### src/rtl/deck_receiver_pkg.sv
// Shared definitions for the deck receiver: FSM encoding, deck geometry and
// the card/rank/suit/value field widths.
package deck_receiver_pkg;

    localparam int unsigned DECK_SIZE = 52;
    localparam int unsigned SUIT_SIZE = 13;
    localparam int unsigned CARD_W    = 6;
    localparam int unsigned RANK_W    = 4;
    localparam int unsigned SUIT_W    = 2;
    localparam int unsigned VALUE_W   = 4;

    typedef enum logic [1:0] {
        SHUF  = 2'd0,
        LOAD  = 2'd1,
        READY = 2'd2,
        ERR   = 2'd3
    } state_t;

    // Decoded attributes of one card.
    typedef struct packed {
        logic [RANK_W-1:0]  rank;
        logic [SUIT_W-1:0]  suit;
        logic [VALUE_W-1:0] value;
    } card_info_t;

endpackage

### src/rtl/deck_receiver_if.sv
// Deck receiver bus: shuffler load side, dealer request side and status.
//   master: environment (drives load_flag, card_in, deal_req)
//   slave : deck_receiver (drives shuffle request, dealt card and status)
interface deck_receiver_if;
    import deck_receiver_pkg::*;

    logic                load_flag;
    logic [CARD_W-1:0]   card_in;
    logic                shuffle_flag;
    logic                deal_req;
    logic                deal_valid;
    logic [CARD_W-1:0]   deal_card;
    logic [RANK_W-1:0]   deal_rank;
    logic [SUIT_W-1:0]   deal_suit;
    logic [VALUE_W-1:0]  deal_value;
    logic                deck_ready;
    logic [CARD_W-1:0]   cards_left;
    logic                low_deck;
    logic                deal_err;
    logic                load_err;

    modport master (
        output load_flag, card_in, deal_req,
        input  shuffle_flag, deal_valid, deal_card, deal_rank, deal_suit,
               deal_value, deck_ready, cards_left, low_deck, deal_err, load_err
    );

    modport slave (
        input  load_flag, card_in, deal_req,
        output shuffle_flag, deal_valid, deal_card, deal_rank, deal_suit,
               deal_value, deck_ready, cards_left, low_deck, deal_err, load_err
    );

endinterface

### src/rtl/deck_receiver_card_decode.sv
// Combinational card decode: rank (1..13), suit (0..3) and blackjack value.
//   card   : card index 0..51
//   info_c : decoded rank/suit/value
module card_decode
    import deck_receiver_pkg::*;
(
    input  logic [CARD_W-1:0] card,
    output card_info_t        info_c
);

    logic [CARD_W-1:0] rem_c;
    logic [RANK_W-1:0] rank_c;

    // Suit by threshold compare, remainder gives the rank within the suit.
    always_comb begin
        info_c = '0;
        rem_c  = card;
        if (card >= CARD_W'(3 * SUIT_SIZE)) begin
            info_c.suit = SUIT_W'(3);
            rem_c       = card - CARD_W'(3 * SUIT_SIZE);
        end else if (card >= CARD_W'(2 * SUIT_SIZE)) begin
            info_c.suit = SUIT_W'(2);
            rem_c       = card - CARD_W'(2 * SUIT_SIZE);
        end else if (card >= CARD_W'(SUIT_SIZE)) begin
            info_c.suit = SUIT_W'(1);
            rem_c       = card - CARD_W'(SUIT_SIZE);
        end
        rank_c       = RANK_W'(rem_c) + RANK_W'(1);
        info_c.rank  = rank_c;
        info_c.value = (rank_c > RANK_W'(10)) ? VALUE_W'(10) : VALUE_W'(rank_c);
    end

endmodule

### src/rtl/deck_receiver.sv
// Deck receiver: captures a shuffled deck from the slotted load interface,
// checks it is a permutation, then deals cards one per request.
//   clk, rst_n : clock, asynchronous active-low reset
//   bus        : deck_receiver_if.slave (load, deal and status signals)
module deck_receiver #(
    parameter int unsigned DECK_SIZE    = deck_receiver_pkg::DECK_SIZE,
    parameter int unsigned SLOT_CYCLES  = 4,
    parameter int unsigned SAMPLE_PHASE = 2,
    parameter int unsigned LOW_WATER    = 15
) (
    input  logic           clk,
    input  logic           rst_n,
    deck_receiver_if.slave bus
);
    import deck_receiver_pkg::*;

    localparam int unsigned IDX_W     = $clog2(DECK_SIZE);
    localparam int unsigned SLOT_W    = $clog2(DECK_SIZE + 1);
    localparam int unsigned PH_W      = (SLOT_CYCLES > 1) ? $clog2(SLOT_CYCLES) : 1;
    // The LOAD entry edge is cycle 0, so the first LOAD edge is cycle 1.
    localparam int unsigned PH_INIT   = 1 % SLOT_CYCLES;
    localparam int unsigned SLOT_INIT = 1 / SLOT_CYCLES;

    state_t               state, state_nxt;
    logic [PH_W-1:0]      phase;
    logic [SLOT_W-1:0]    slot;
    logic [DECK_SIZE-1:0] seen;
    logic [IDX_W-1:0]     rd_ptr;
    logic [CARD_W-1:0]    deck_ram [DECK_SIZE];
    logic [CARD_W-1:0]    rd_card_c;
    card_info_t           rd_info_c;

    logic sample_c, bad_card_c, last_card_c, deal_ok_c, deal_bad_c;
    logic shuffle_nxt, ready_nxt, low_nxt;
    logic [CARD_W-1:0] cards_left_nxt;

    logic              shuffle_q, ready_q, low_q, valid_q, deal_err_q, load_err_q;
    logic [CARD_W-1:0] cards_left_q, card_q;
    card_info_t        info_q;

    assign rd_card_c = deck_ram[rd_ptr];

    card_decode u_card_decode (
        .card   (rd_card_c),
        .info_c (rd_info_c)
    );

    // Sample strobe, card validity and deal qualification.
    always_comb begin
        sample_c    = (state == LOAD) && (phase == PH_W'(SAMPLE_PHASE)) && (slot != '0);
        bad_card_c  = (bus.card_in >= CARD_W'(DECK_SIZE)) || seen[IDX_W'(bus.card_in)];
        last_card_c = (slot == SLOT_W'(DECK_SIZE));
        deal_ok_c   = bus.deal_req && (state == READY) && (cards_left_q != '0);
        deal_bad_c  = bus.deal_req && !deal_ok_c;
    end

    // State register.
    always_ff @(posedge clk or negedge rst_n) begin
        if (!rst_n) state <= SHUF;
        else        state <= state_nxt;
    end

    // Next-state logic.
    always_comb begin
        state_nxt = state;
        case (state)
            SHUF:    if (bus.load_flag) state_nxt = LOAD;
            LOAD: begin
                if (sample_c) begin
                    if (bad_card_c)       state_nxt = ERR;
                    else if (last_card_c) state_nxt = READY;
                end
            end
            READY:   if (deal_ok_c && (cards_left_q == CARD_W'(1))) state_nxt = SHUF;
            ERR:     state_nxt = ERR;
            default: state_nxt = SHUF;
        endcase
    end

    // Output logic: next values of the registered status outputs.
    always_comb begin
        cards_left_nxt = cards_left_q;
        if (sample_c && !bad_card_c && last_card_c) cards_left_nxt = CARD_W'(DECK_SIZE);
        else if (deal_ok_c)                         cards_left_nxt = cards_left_q - CARD_W'(1);
        shuffle_nxt = (state_nxt == SHUF);
        ready_nxt   = (state_nxt == READY);
        low_nxt     = ready_nxt && (cards_left_nxt <= CARD_W'(LOW_WATER));
    end

    // Load counters, seen bitmap, deal pointer and registered outputs.
    always_ff @(posedge clk or negedge rst_n) begin
        if (!rst_n) begin
            phase        <= '0;
            slot         <= '0;
            seen         <= '0;
            rd_ptr       <= '0;
            cards_left_q <= '0;
            shuffle_q    <= 1'b1;
            ready_q      <= 1'b0;
            low_q        <= 1'b0;
            valid_q      <= 1'b0;
            deal_err_q   <= 1'b0;
            load_err_q   <= 1'b0;
            card_q       <= '0;
            info_q       <= '0;
        end else begin
            cards_left_q <= cards_left_nxt;
            shuffle_q    <= shuffle_nxt;
            ready_q      <= ready_nxt;
            low_q        <= low_nxt;
            valid_q      <= deal_ok_c;
            deal_err_q   <= deal_bad_c;

            if ((state == SHUF) && bus.load_flag) begin
                phase <= PH_W'(PH_INIT);
                slot  <= SLOT_W'(SLOT_INIT);
                seen  <= '0;
            end else if (state == LOAD) begin
                if (phase == PH_W'(SLOT_CYCLES - 1)) begin
                    phase <= '0;
                    slot  <= slot + SLOT_W'(1);
                end else begin
                    phase <= phase + PH_W'(1);
                end
                if (sample_c) begin
                    if (bad_card_c) load_err_q <= 1'b1;
                    else            seen[IDX_W'(bus.card_in)] <= 1'b1;
                end
            end

            if (sample_c && !bad_card_c && last_card_c) begin
                rd_ptr <= '0;
            end else if (deal_ok_c) begin
                rd_ptr <= rd_ptr + IDX_W'(1);
                card_q <= rd_card_c;
                info_q <= rd_info_c;
            end
        end
    end

    // Deck storage; contents are only meaningful after a complete load.
    always_ff @(posedge clk) begin
        if (sample_c && !bad_card_c) deck_ram[IDX_W'(slot - SLOT_W'(1))] <= bus.card_in;
    end

    assign bus.shuffle_flag = shuffle_q;
    assign bus.deck_ready   = ready_q;
    assign bus.cards_left   = cards_left_q;
    assign bus.low_deck     = low_q;
    assign bus.deal_valid   = valid_q;
    assign bus.deal_err     = deal_err_q;
    assign bus.load_err     = load_err_q;
    assign bus.deal_card    = card_q;
    assign bus.deal_rank    = info_q.rank;
    assign bus.deal_suit    = info_q.suit;
    assign bus.deal_value   = info_q.value;

endmodule

### src/flat_wrapper.sv
// flat-port wrapper written by rule: the top's interface ports become plain ports
module deck_receiver_flat import deck_receiver_pkg::*;
#(
    parameter int unsigned DECK_SIZE    = deck_receiver_pkg::DECK_SIZE,
    parameter int unsigned SLOT_CYCLES  = 4,
    parameter int unsigned SAMPLE_PHASE = 2,
    parameter int unsigned LOW_WATER    = 15
)
  (clk, rst_n, bus_load_flag, bus_card_in, bus_deal_req, bus_shuffle_flag, bus_deal_valid, bus_deal_card, bus_deal_rank, bus_deal_suit, bus_deal_value, bus_deck_ready, bus_cards_left, bus_low_deck, bus_deal_err, bus_load_err);
  deck_receiver_if bus_i ();
  input  logic clk;
  input  logic rst_n;
  input wire logic [$bits(bus_i.load_flag)-1:0] bus_load_flag;
  input wire logic [$bits(bus_i.card_in)-1:0] bus_card_in;
  input wire logic [$bits(bus_i.deal_req)-1:0] bus_deal_req;
  output wire logic [$bits(bus_i.shuffle_flag)-1:0] bus_shuffle_flag;
  output wire logic [$bits(bus_i.deal_valid)-1:0] bus_deal_valid;
  output wire logic [$bits(bus_i.deal_card)-1:0] bus_deal_card;
  output wire logic [$bits(bus_i.deal_rank)-1:0] bus_deal_rank;
  output wire logic [$bits(bus_i.deal_suit)-1:0] bus_deal_suit;
  output wire logic [$bits(bus_i.deal_value)-1:0] bus_deal_value;
  output wire logic [$bits(bus_i.deck_ready)-1:0] bus_deck_ready;
  output wire logic [$bits(bus_i.cards_left)-1:0] bus_cards_left;
  output wire logic [$bits(bus_i.low_deck)-1:0] bus_low_deck;
  output wire logic [$bits(bus_i.deal_err)-1:0] bus_deal_err;
  output wire logic [$bits(bus_i.load_err)-1:0] bus_load_err;
  assign bus_i.load_flag = bus_load_flag;
  assign bus_i.card_in = bus_card_in;
  assign bus_i.deal_req = bus_deal_req;
  assign bus_shuffle_flag = bus_i.shuffle_flag;
  assign bus_deal_valid = bus_i.deal_valid;
  assign bus_deal_card = bus_i.deal_card;
  assign bus_deal_rank = bus_i.deal_rank;
  assign bus_deal_suit = bus_i.deal_suit;
  assign bus_deal_value = bus_i.deal_value;
  assign bus_deck_ready = bus_i.deck_ready;
  assign bus_cards_left = bus_i.cards_left;
  assign bus_low_deck = bus_i.low_deck;
  assign bus_deal_err = bus_i.deal_err;
  assign bus_load_err = bus_i.load_err;
  deck_receiver #(.DECK_SIZE(DECK_SIZE), .SLOT_CYCLES(SLOT_CYCLES), .SAMPLE_PHASE(SAMPLE_PHASE), .LOW_WATER(LOW_WATER)) u_core (.clk(clk), .rst_n(rst_n), .bus(bus_i));
endmodule
### config.mk
export PLATFORM = asap7
export DESIGN_NAME = deck_receiver_flat
export DESIGN_NICKNAME = d
export VERILOG_FILES = /design/src/rtl/deck_receiver_pkg.sv /design/src/rtl/deck_receiver_if.sv /design/src/rtl/deck_receiver_card_decode.sv /design/src/rtl/deck_receiver.sv /design/src/flat_wrapper.sv
export SDC_FILE = /design/constraint.sdc
export NUM_CORES = 1
export LEC_CHECK = 0
export BUFFER_PORTS_ARGS = -buffer_cell BUFx2_ASAP7_75t_R
export CORE_UTILIZATION = 48
export CORNER = BC
export CTS_BUF_LIST = BUFx4_ASAP7_75t_R
export CTS_CLUSTER_SIZE = 16
export DETAILED_ROUTE_END_ITERATION = 10
export GPL_TIMING_DRIVEN = 0
export PLACE_DENSITY_LB_ADDON = 0.3
export SKIP_CTS_REPAIR_TIMING = 1
export SLEW_MARGIN = 15
export SYNTH_ARGS = -nofsm -noshare
export SYNTH_HDL_FRONTEND = slang
export SYNTH_HIERARCHICAL = 1
export SYNTH_MINIMUM_KEEP_SIZE = 0
export SYNTH_SLANG_ARGS = --single-unit
### constraint.sdc
# times in ps, capacitances in fF
create_clock -name clk -period 500 [get_ports clk]
set_input_delay 100 -clock clk [delete_from_list [all_inputs] [get_ports clk]]
set_output_delay 100 -clock clk [all_outputs]
set_load 5 [all_outputs]
; ---- Word level (Yosys, flattened, before mapping)
; Memories as Yosys holds them, arrays and structs flattened.
; Index checks and enable logic that the tools add are counted.
[word_totals]
reg_bits = 96
ram_bits = 312
mem_bits_ro = 0
latchBits = 0
wordCells = 105
mem_count = 1
[classes]
div = 0
bitwise_logic = 3
n_mux = 33
shift = 0
magnitude_cmp = 8
n_eq_ne = 9
n_mul = 0
n_addsub = 9
reduce_logical = 26
[memory_table]
columns = name, depth, word_bits, rd, rd_clocked_by_memory_dff, wr, line_no
row1 = u_core.deck_ram, 52, 6, 1, 0, 1, deck_receiver.sv:29  ; logic [CARD_W-1:0] deck_ram [DECK_SIZE];
[ops]
columns = cell, count
row1 = $mux 52, 4
row2 = $or 52x52->52, 1
row3 = $mux 6, 7
row4 = $mux 2, 10
row5 = $mux 4, 4
row6 = $add 6x1->6 const B, 2
row7 = $ge 6x6->1 const B, 2
row8 = $reduce_bool 6->1, 2
row9 = $sub 6x1->6 const B, 2
row10 = $logic_and 1x1->1, 11
row11 = $eq 2x2->1 const B, 5
row12 = $pmux 2 s4, 1
row13 = $reduce_bool 2->1, 4
row14 = $sub 4x4->4 const B, 2
row15 = $lt 6x7->1 const B, 1
row16 = $bmux 1 s6, 1
row17 = $demux 1 s6, 1
row18 = $eq 6x1->1 const B, 1
row19 = $eq 6x6->1 const B, 1
row20 = $ge 6x1->1 const B, 1
row21 = $ge 6x4->1 const B, 1
row22 = $ge 6x5->1 const B, 1
row23 = $le 6x4->1 const B, 1
row24 = $mux 1, 5
row25 = 13 further kinds, 17

; ---- Longest topological paths before layout
; Gate-level depths: netlist of the first run.
[logic_depth]
depth_word = 9
mapped_depth = 20
ltp_nobuf = 15

; ---- Modules after synthesis
; Netlist of the first run, hierarchy kept.
[modules_own_cells]
columns = module, instances, area_each_um2, seq_area_each_um2, cells_per_inst
row1 = deck_receiver, 1, 305.247, 127.371, 2376
row2 = card_decode, 1, 12.422, 0.000, 124

; ---- Worst setup path after synthesis of the first run
; No wires, ideal clock.
[synth_path]
path_kind = register to register
startpoint = register u_core.rd_ptr[0]
endpoint = register u_core.info_q, in the netlist u_core/bus.deal_rank[3]
stages_incl_launch_ff = 20
t_arrival_ps = 385.0
path_buffers = 8
required_time_ps = 485.2
setup_time_ps = 14.8
synth_period_minus_slack_ps = 399.8
setup_slack_ps = 100.2
path_cell_list = DFFASRHQNx1 -> BUFx2 -> BUFx2 -> BUFx2 -> BUFx3 -> BUFx3 -> OA211x2 -> OR3x1 -> AND3x1 -> OA31x2 -> AO21x1 -> BUFx6f -> BUFx3 -> AO21x1 -> NAND2x1 -> AO32x1 -> OA21x2 -> BUFx2 -> AND2x2 -> AO21x1
[synth_lines]
columns = item, line_no
row1 = from (decl), deck_receiver.sv:28  ; logic [IDX_W-1:0] rd_ptr;
row2 = from (signal assigned), deck_receiver.sv:134  ; rd_ptr <= rd_ptr + IDX_W'(1);
row3 = to (signal assigned), deck_receiver.sv:136  ; info_q <= rd_info_c;
row4 = to (decl), deck_receiver.sv:39  ; card_info_t info_q;

==> impl_metrics.yaml, run 1 <==
run_status:
  outcome: "finished clean"
routing:
  drc: 0
  avgViaCountPerCell: 8.62
  wirelength_um: 9250
  drtIter0Drc: 734
  drtPass1Iterations: 5
  num_vias: 25800
  wl_per_cell_um: 3.09
  ant_nets: 0
global_route:
  groute.usage.overall_pct: 14.1
  overflow: 0
  grt_pass1_wl_um: 13200
  grt_pass1_vias: 22100
  grt_max_degree: 50
final_layout:
  drive_gt1_share_pct: 31.8
  final_common_cell: "DFFHQNx1"
  nNetsFinal: 2719
  antenna_cells: 0
  final_cell_mix: "DFFHQNx1, INVx1, BUFx2, NAND2x1, AO21x1"
  syn_to_final_growth_pct: 8.19
power:
  clkPwrFrac_pct: 38.4
  comb_power_share_pct: 16.6
  power_switching_share_pct: 29.5
  p_leak_nw: 227
  max-vdd-ir-drop_mv: 2.02
  power_density_nw_per_um2: 7460
  intPower_mw: 1.81
  seq_power_share_pct: 45.0
  p_switching_mw: 0.755
timing:
  fmax_mhz: 2110
  finalSetupTns_ps: 0
  finalHoldWorstSlack_ps: 35.1
  final_max_slew_viol_count: 0
  max_slew_margin_pct: 63.2
  worstMarginPinSlew_ps: 118
  setup_violations: 0
  min_period_over_period_pct: 95.0
  rsz0062_at_grt: "no"
  final-hold-violation-count: 0
  post-route-min-period_ps: 475
  clock_skew_ps: 7.77
yosys:
  async_reset_ff_share_pct: 23.5
  synth-seq-cells: 408
  synth_xor_area_share_pct: 0.454
  synth_area_leaders: "DFFHQNx1, DFFASRHQNx1, OA21x2"
  yosysTopAreaCell: "DFFHQNx1"
  synth_top_cell_area_share_pct: 28.6
  avgSynthCellArea_um2: 0.127
  yosysWarnings: 34
  ys.flop_type: "DFFHQNx1"
  ys_seq_area_share_pct: 40.1
  syn-instance-count: 2500
  yosysUniqueCellTypes: 41
  synth_comb_area_leader: "compound AO/OA/AOI/OAI gates"
  syn_area_um2: 318
  synth-compound-area-share_pct: 29.7
  synth_fa_ha_area_share_pct: 0
  yosys.area_share.simple_pct: 19.9
setup_path:
  r2r_slack_ps: 25
  crit_type: "flop to flop"
  timing.rr.start: "u_core/rd_ptr[0]"
  worstPathRequired_ps: 564
  ff2ff_path_depth: 19
  setup.worst_path.end_class: "flop"
  cp_max_fo: 10
  r2r-end: "u_core/bus.deal_rank[3]"
  crit_path_start_kind: "flop"
  cp.arrival_ps: 539
clock_network:
  insertion_delay_ps: 80
  cts_sinks: 408
  cts-root-buf: "BUFx4"
  h-tree-depth: 3
  numCtsBuffers: 74
  cts_tree: "done"
  clock_path_buffers: 3
  path_clk_slew_ps: 13
worst_hold_path:
  holdPathEnd: "u_core/deck_ram[48][2]"
  holdPathStages: 1
  hold_start: "u_core/deck_ram[48][2]"
  min_path_type: "flop to flop"
die:
  coreArea_um2: 651
  die-area_um2: 769
  start_util_pct: 48.8
  die_w_um: 27.7
  ios: 38
  fp.dieH_um: 27.7
  rows: 94
placed_design:
  hpwl_um: 6510
  port_buffers: 37
  place_congestion: 0.656
job:
  maxCapViolCount: 0
[final cells by class]
class / count / area, um^2
Tap cell: 236 / 6.88
Tie cell: 96 / 4.20
Fill cell: 3500 / 307
Clock inverter: 25 / 1.43
Buffer: 240 / 19.2
Clock buffer: 103 / 10.5
Sequential cell: 408 / 127
Inverter: 271 / 12.0
Timing Repair Buffer: 38 / 3.03
Multi-Input combinational cell: 1580 / 159
[through the flow]
| step | setup WS (ps) | power (mW) | util [%] | instances | instance area, um^2 |
|---|---|---|---|---|---|
| 2_1_floorplan | 100 | 1.52 | - | 2595 | 322 |
| 4_1_cts | 34.4 | 2.55 | 52.8 | 2997 | 344 |
| 6_report | 25.0 | 2.56 | 52.8 | 2997 | 344 |
| 3_5_place_dp | 37.7 | 1.60 | 51.0 | 2869 | 332 |
| 3_3_place_gp | 40.5 | 1.60 | 50.9 | 2868 | 331 |
| 5_1_grt | 19.8 | 2.62 | 52.8 | 2997 | 344 |
[state kept, by name, indices dropped and copies added, names as in the netlist, 2 cells and up]
name and flops:
u_core/deck_ram 312, u_core/seen 52, u_core/bus.cards_left 6, u_core/bus.deal_card 6
u_core/rd_ptr 6, u_core/slot 6, u_core/bus.deal_rank 4, u_core/bus.deal_value 4
u_core/bus.deal_suit 2, u_core/phase 2, u_core/state 2
[synthesized netlist by cell type (all sizes together) (5+ instances only)]
| library cell | count |
|---|---|
| OR4 | 17 |
| OA21 | 194 |
| AND5 | 14 |
| AO32 | 65 |
| AND3 | 74 |
| DFFASRHQN | 96 |
| AOI21 | 101 |
| OA31 | 5 |
| OR5 | 18 |
| OR2 | 28 |
| AND4 | 66 |
| OA211 | 148 |
| AO21 | 217 |
| INV | 271 |
| AO221 | 5 |
| AND2 | 73 |
| NAND2 | 218 |
| OR3 | 165 |
| XNOR2 | 9 |
| NOR2 | 23 |
| BUF | 240 |
| OAI21 | 122 |
| DFFHQN | 312 |
[kinds of logic (layout without fill, tap and decap cells)]
family,Yosys count,after routing
compound gates,874,874
xor+xnor,9,9
buf+inv,511,677
flops,408,408
other cells,1,96
simple gates,697,697
[power by group through the flow]
stage | logic [mW] | clock network, mW | registers, mW
6_report | 0.426 | 0.983 | 1.15
5_1_grt | 0.435 | 1.03 | 1.15
4_1_cts | 0.417 | 0.980 | 1.15
3_5_place_dp | 0.416 | 0 | 1.19
3_3_place_gp | 0.412 | 0 | 1.19
2_1_floorplan | 0.335 | 0 | 1.19
[critical path: stages, from the launching register on]
cell and delay, ps:
DFFASRHQNx1 51, BUFx2 27, BUFx2 24, BUFx2 36, BUFx3 33, BUFx3 28
OA211x2 27, OR3x1 21, AND3x1 16, OA31x2 19, AO21x1 27, BUFx6f 22
BUFx3 19, AO21x1 19, NAND2x1 7, AO32x1 18, OA21x2 18, BUFx2 13
AND2x2 13, AO21x1 11
[metal layers]
metal / global-route usage (%) / vias to the layer above / wire [um] / part of all wire [%]
M1: - / 9050 / - / -
M2: 32.0 / 14000 / 3020 / 33
M3: 28.0 / 2483 / 4380 / 47
M4: 4.67 / 325 / 1430 / 16
M5: 4.47 / 2 / 407 / 4.4
M6: 0 / 0 / 7 / 0.076
M7: 0 / - / 0 / 0
[how the worst max path moves through the flow]
stage | from | endpoint | slack, ps | cells after the start
after detailed placement | u_core/rd_ptr[0] | u_core/bus.deal_rank[3] | 38 | 19
after global placement | u_core/rd_ptr[0] | u_core/bus.deal_rank[3] | 40 | 19
after global routing | u_core/rd_ptr[0] | u_core/bus.deal_rank[3] | 20 | 19
final | u_core/rd_ptr[0] | u_core/bus.deal_rank[3] | 25 | 19
after CTS | u_core/rd_ptr[0] | u_core/bus.deal_rank[3] | 34 | 19
after floorplan | u_core/rd_ptr[0] | u_core/bus.deal_rank[3] | 100 | 19
(Power assumes the default switching activity.)
==> run 2: changes to the inputs <==
--- a/config.mk
+++ b/config.mk
@@ -13,6 +13,7 @@
 export DETAILED_ROUTE_END_ITERATION = 10
 export GPL_TIMING_DRIVEN = 0
 export PLACE_DENSITY_LB_ADDON = 0.3
+export RECOVER_POWER = 50
 export SKIP_CTS_REPAIR_TIMING = 1
 export SLEW_MARGIN = 15
 export SYNTH_ARGS = -nofsm -noshare
==> run 2 against run 1 <==
Setup slack lost 1.3 ps. Wire length is essentially flat. Sequential power is essentially flat. Count of clock-buffer cells in the layout is the same. Sequential cell count is the same. Clock power is essentially flat. Critical path type unchanged. Largest cell class unchanged. Largest power group unchanged.
==> impl_metrics.yaml, run 2 (same netlist as run 1, synthesis figures left out) <==
run_status:
  outcome: "finished clean"
global_route:
  grt_pass1_wl_um: 13200
  groute.usage.overall_pct: 14.1
  overflow: 0
  grt_max_degree: 50
  grt_pass1_vias: 22100
timing:
  final_max_slew_viol_count: 0
  rsz0062_at_grt: "no"
  post-route-min-period_ps: 476
  finalSetupTns_ps: 0
  fmax_mhz: 2100
  setup_violations: 0
  max_slew_margin_pct: 36.8
  clock_skew_ps: 8.09
  worstMarginPinSlew_ps: 202
  min_period_over_period_pct: 95.3
  final-hold-violation-count: 0
clock_network:
  numCtsBuffers: 74
  path_clk_slew_ps: 13
  insertion_delay_ps: 80
  cts_sinks: 408
  clock_path_buffers: 3
  h-tree-depth: 3
  cts_tree: "done"
  cts-root-buf: "BUFx4"
placed_design:
  dpl_cell_area_um2: 332
  hpwl_um: 6510
  place_congestion: 0.656
  port_buffers: 37
setup_path:
  slowest_stage: "DFFASRHQNx1"
  cp.arrival_ps: 540
  crit_path_cell_trace: "BUFx2 > BUFx2 > BUFx2 > BUFx3 > BUFx3 > OA211x2 > OR3x1 > AND3x1 > OA31x2 > AO21x1 > BUFx6f > BUFx3 > AO21x1 > NAND2x1 > AO32x1 > OA21x2 > BUFx2 > AND2x2 > AO21x1"
  path_buf_inv: 8
  crit_path_start_kind: "flop"
  worstPathRequired_ps: 564
  setup.worst_path.end_class: "flop"
  crit_path_frequent_cell: "BUFx2"
  crit_type: "flop to flop"
  cp_top_family: "buffers and inverters"
  cpPeakStageDelay_ps: 52
  cp_max_fo: 10
final_layout:
  largest_reg_flops: 312
  finalInstanceArea_um2: 343
  nNetsFinal: 2719
  fillers: 3504
  antenna_cells: 0
  reg.largest.list: "u_core/deck_ram: 312 flops, u_core/seen: 52 flops"
  regMostFlops: "u_core/deck_ram"
  final_cell_mix: "DFFHQNx1, INVx1, BUFx2, NAND2x1, AO21x1"
  syn_to_final_growth_pct: 8.00
  final_common_cell: "DFFHQNx1"
  drive_gt1_share_pct: 31.6
job:
  maxCapViolCount: 0
routing:
  wl_per_cell_um: 3.08
  route.m3.wl_um: 4360
  top_layer_used: "M7"
  avgViaCountPerCell: 8.63
  wl_m2_um: 3030
  ant_nets: 0
  drc: 0
  m4WireLength_um: 1430
  drtPass1Iterations: 5
  wirelength_um: 9250
  num_vias: 25900
  drtIter0Drc: 738
die:
  coreArea_um2: 651
  rows: 94
  start_util_pct: 48.8
  fp.dieH_um: 27.7
  die-area_um2: 769
  ios: 38
  die_w_um: 27.7
worst_hold_path:
  min_path_type: "flop to flop"
power:
  max-vdd-ir-drop_mv: 2.02
  total_power_mw: 2.56
  power_density_nw_per_um2: 7470
  p_leak_nw: 226
-- run 2: changes by cell type in the layout (fill, tap and decap cells not counted), moves of 2 or more --
cell    before  now
BUFx2      223  237
BUFx3       41   29
AND4x1      62   64
AND4x2       4    2
-- run 2: final cells by class --
class	instances	area, um^2	share of cell area (%)
tie	96	4.20	1.22
clock inverter	25	1.43	0.416
sequential	408	127	37.1
inverter	271	12.0	3.48
buffer	240	19.0	5.53
timing repair buffer	38	2.77	0.807
clock buffer	103	10.5	3.06
multi-input combinational	1580	159	46.3
tap	236	6.88	2.01
-- run 2: path summary, 6_finish.rpt --
kind,startpoint,to,slack (ps),depth (start not counted)
max in group asynchronous,rst_n,u_core/bus.shuffle_flag,286,2
min in group asynchronous,rst_n,u_core/seen[19],51,1
worst min register to register,u_core/deck_ram[48][2],u_core/deck_ram[48][2],35,1
worst max-delay path,u_core/rd_ptr[0],u_core/bus.deal_rank[3],24,19
worst min-delay path,u_core/deck_ram[48][2],u_core/deck_ram[48][2],35,1
worst max register to register,u_core/rd_ptr[0],u_core/bus.deal_rank[3],24,19
-- run 2: metrics by stage --
stage | worst slack, ps | utilization, % | instances | hold WS (ps)
finish | 23.7 | 52.7 | 2997 | 35.0
global route | 19.8 | 52.7 | 2997 | 29.3
CTS | 34.4 | 52.8 | 2997 | 31.4
detailed placement | 37.7 | 51.0 | 2869 | 34.9
global placement | 40.5 | 50.9 | 2868 | 34.5
floorplan | 100 | - | 2595 | 33.7
-- run 2: routing by layer --
layer	vias up	track usage [%]
M7	-	0
M6	2	0
M5	6	4.47
M4	332	4.67
M3	2462	28.0
M2	14000	32.0
M1	9050	-
-- run 2: power breakdown --
part,switching [mW],internal (mW)
Sequential,0.0171,1.14
Clock,0.484,0.500
Combinational,0.255,0.170
Total,0.756,1.81
-- run 2: worst register-to-register path, stage by stage, from the launching register on --
cell	delay (ps)
DFFASRHQNx1	52
BUFx2	28
BUFx2	25
BUFx2	37
BUFx3	35
BUFx3	30
OA211x2	29
OR3x1	21
AND3x1	16
OA31x2	20
AO21x1	27
BUFx6f	22
BUFx3	20
AO21x1	21
NAND2x1	7
AO32x1	18
OA21x2	18
BUFx2	13
AND2x2	13
AO21x1	11
==> run 3: changes to the inputs <==
--- a/config.mk
+++ b/config.mk
@@ -5,6 +5,7 @@
 export SDC_FILE = /design/constraint.sdc
 export NUM_CORES = 1
 export LEC_CHECK = 0
+export ABC_AREA = 1
 export BUFFER_PORTS_ARGS = -buffer_cell BUFx2_ASAP7_75t_R
 export CORE_UTILIZATION = 48
 export CORNER = BC
==> run 3 against run 2 <==
Core utilization down 1.1 points. Hold slack worse by 10 ps. Cell count up 15%. Setup slack worse by 16 ps. Wire length up 13%. Non-clock buffer count up 8. Highest routed layer unchanged. Critical path depth up 3. Area after synthesis up 18%. Sequential power up 46%. Global-route usage down 0.38 points. Critical path type unchanged. Clock skew down 1.5 ps.
==> impl_metrics.yaml, run 3 <==
run_status:
  outcome: "finished clean"
placed_design:
  place_congestion: 0.645
  hpwl_um: 7320
  port_buffers: 31
  dpl_cell_area_um2: 389
final_layout:
  syn_to_final_growth_pct: 6.76
  finalInstanceArea_um2: 400
  fillers: 3933
  nNetsFinal: 3142
  final_common_cell: "INVx1"
  largest_reg_flops: 312
  antenna_cells: 0
  final_util_pct: 51.6
  regMostFlops: "u_core/deck_ram"
  final_cell_mix: "INVx1, NAND2x1, OAI21x1, DFFHQNx1, NAND3x1"
  drive_gt1_share_pct: 19.6
  reg.largest.list: "u_core/deck_ram: 312 flops, u_core/seen: 52 flops"
timing:
  worstMarginPinSlew_ps: 178
  max_slew_margin_pct: 44.5
  clock_skew_ps: 6.61
  final-hold-violation-count: 0
  rsz0062_at_grt: "no"
  fmax_mhz: 2030
  finalSetupTns_ps: 0
  setup_violations: 0
  final_max_slew_viol_count: 0
  post-route-min-period_ps: 492
  min_period_over_period_pct: 98.4
routing:
  ant_nets: 0
  avgViaCountPerCell: 7.98
  num_vias: 27500
  drtIter0Drc: 514
  drc: 0
  drtPass1Iterations: 5
  wl_per_cell_um: 3.02
  wirelength_um: 10400
yosys:
  synth-seq-cells: 408
  yosysWarnings: 34
  syn_area_um2: 374
  async_reset_ff_share_pct: 23.5
  synth_top_cell_area_share_pct: 24.3
  synth_common_cells: "INVx1, NAND2x1, OAI21x1"
  ys_seq_area_share_pct: 34.0
  avgSynthCellArea_um2: 0.128
  yosysUniqueCellTypes: 45
  synth_area_leaders: "DFFHQNx1, NAND3x1, OAI21x1"
  ys.flop_type: "DFFHQNx1"
  yosysMostFrequentCell: "INVx1"
  syn-instance-count: 2927
  yosysTopAreaCell: "DFFHQNx1"
clock_network:
  cts_tree: "done"
  path_clk_slew_ps: 14
  numCtsBuffers: 75
  clock_path_buffers: 3
  insertion_delay_ps: 78
  cts_sinks: 408
  h-tree-depth: 3
  cts-root-buf: "BUFx4"
power:
  total_power_mw: 6.04
  p_leak_nw: 236
  max-vdd-ir-drop_mv: 11.9
  power_density_nw_per_um2: 15100
die:
  coreArea_um2: 775
  die-area_um2: 895
  start_util_pct: 48.3
  die_w_um: 29.9
  rows: 103
  fp.dieH_um: 29.9
  ios: 38
setup_path:
  cp_max_fo: 10
  crit_type: "flop to flop"
  ff2ff_path_depth: 22
  worstPathRequired_ps: 565
  crit_path_start_kind: "flop"
  cp.arrival_ps: 558
  setup.worst_path.end_class: "flop"
global_route:
  overflow: 0
  grt_pass1_wl_um: 14900
  groute.usage.overall_pct: 13.7
  grt_pass1_vias: 24200
  grt_max_degree: 48
worst_hold_path:
  min_path_type: "input pin to async pin"
job:
  maxCapViolCount: 0
-- run 3: cell count changes in the layout (fill, tap and decap cells not counted), moves of 48 or more --
cell / before / now
OA211x2: 148 / 9
OR3x1: 165 / 3
NOR2x1: 23 / 149
NAND3x1: 1 / 303
AND2x2: 73 / 25
AND4x1: 64 / 7
NAND2x1: 218 / 438
AO32x1: 65 / 3
AO21x1: 216 / 157
OAI21x1: 122 / 371
INVx1: 270 / 451
OA21x2: 194 / 137
-- run 3: worst max-delay path, stage by stage (launching register included) --
cell and delay, ps:
DFFASRHQNx1 51, BUFx2 31, NOR2x1 25, BUFx2 32
BUFx2 34, NAND2x1 18, AND4x1 28, NOR2x1 13
OAI21x1 16, NAND2x1 13, OAI21x1 17, INVx1 20
INVx1 13, AOI21x1 12, NOR2x2 17, NOR2x1 20
OAI21x1 17, INVx1 13, OAI21x1 15, OAI21x1 12
NAND2x1 15, BUFx2 15, AO21x1 13
-- run 3: cells by family (layout without fill, tap and decap cells) --
| kind of cell | Yosys count | after routing | synth area share (%) |
|---|---|---|---|
| AND/OR/NAND/NOR | 986 | 986 | 29.8 |
| flip-flops | 408 | 408 | 34.0 |
| XOR/XNOR | 15 | 15 | 0.643 |
| AO/OA/AOI/OAI | 808 | 808 | 24.2 |
| buffers and inverters | 709 | 871 | 11.3 |
| other | 1 | 96 | 0.0117 |
-- run 3: metal layers --
metal,track usage [%],up-vias,wire [um]
M1,-,9745,-
M3,28.3,2022,5080
M2,30.4,15400,3570
M6,0,2,6
M7,0,-,5
M5,3.36,5,377
M4,4.77,305,1360
-- run 3: layout make-up --
| type | instances | area [um^2] | share of cell area [%] |
|---|---|---|---|
| plain buffers | 253 | 21.8 | 5.44 |
| clock buffers | 115 | 11.7 | 2.94 |
| clock inverters | 14 | 0.787 | 0.197 |
| inverters | 456 | 20.2 | 5.05 |
| multi-input cells | 1809 | 204 | 51.0 |
| flip-flops and latches | 408 | 127 | 31.9 |
| well taps | 258 | 7.52 | 1.88 |
| tie cells | 96 | 4.20 | 1.05 |
| repair buffers | 33 | 2.41 | 0.602 |
-- run 3: final timing paths --
| kind | from | slack (ps) | end |
|---|---|---|---|
| min in group clk | bus_deal_req | 36 | u_core/bus.deal_err |
| worst max-delay path | u_core/rd_ptr[1] | 8 | u_core/bus.deal_rank[3] |
| worst max register to register | u_core/rd_ptr[1] | 8 | u_core/bus.deal_rank[3] |
| worst min register to register | u_core/deck_ram[51][5] | 36 | u_core/deck_ram[51][5] |
| max in group asynchronous | rst_n | 280 | u_core/seen[15] |
| worst min-delay path | rst_n | 25 | u_core/bus.deal_card[4] |
-- run 3: metrics by stage --
step / instances / hold WS [ps] / worst slack [ps]
floorplan: 3022 / 33.9 / 96.6
global placement: 3311 / 34.8 / 12.6
detailed placement: 3313 / 35.9 / 7.67
CTS: 3442 / 15.7 / 4.78
global route: 3442 / 19.3 / 0.271
finish: 3442 / 24.6 / 7.75
-- run 3: report_power, final --
group | internal, mW | leakage [nW] | total [mW] | switching [mW]
Clock | 0.549 | 9.18 | 1.03 | 0.483
Sequential | 1.55 | 62.1 | 1.68 | 0.126
Combinational | 1.17 | 165 | 3.33 | 2.16
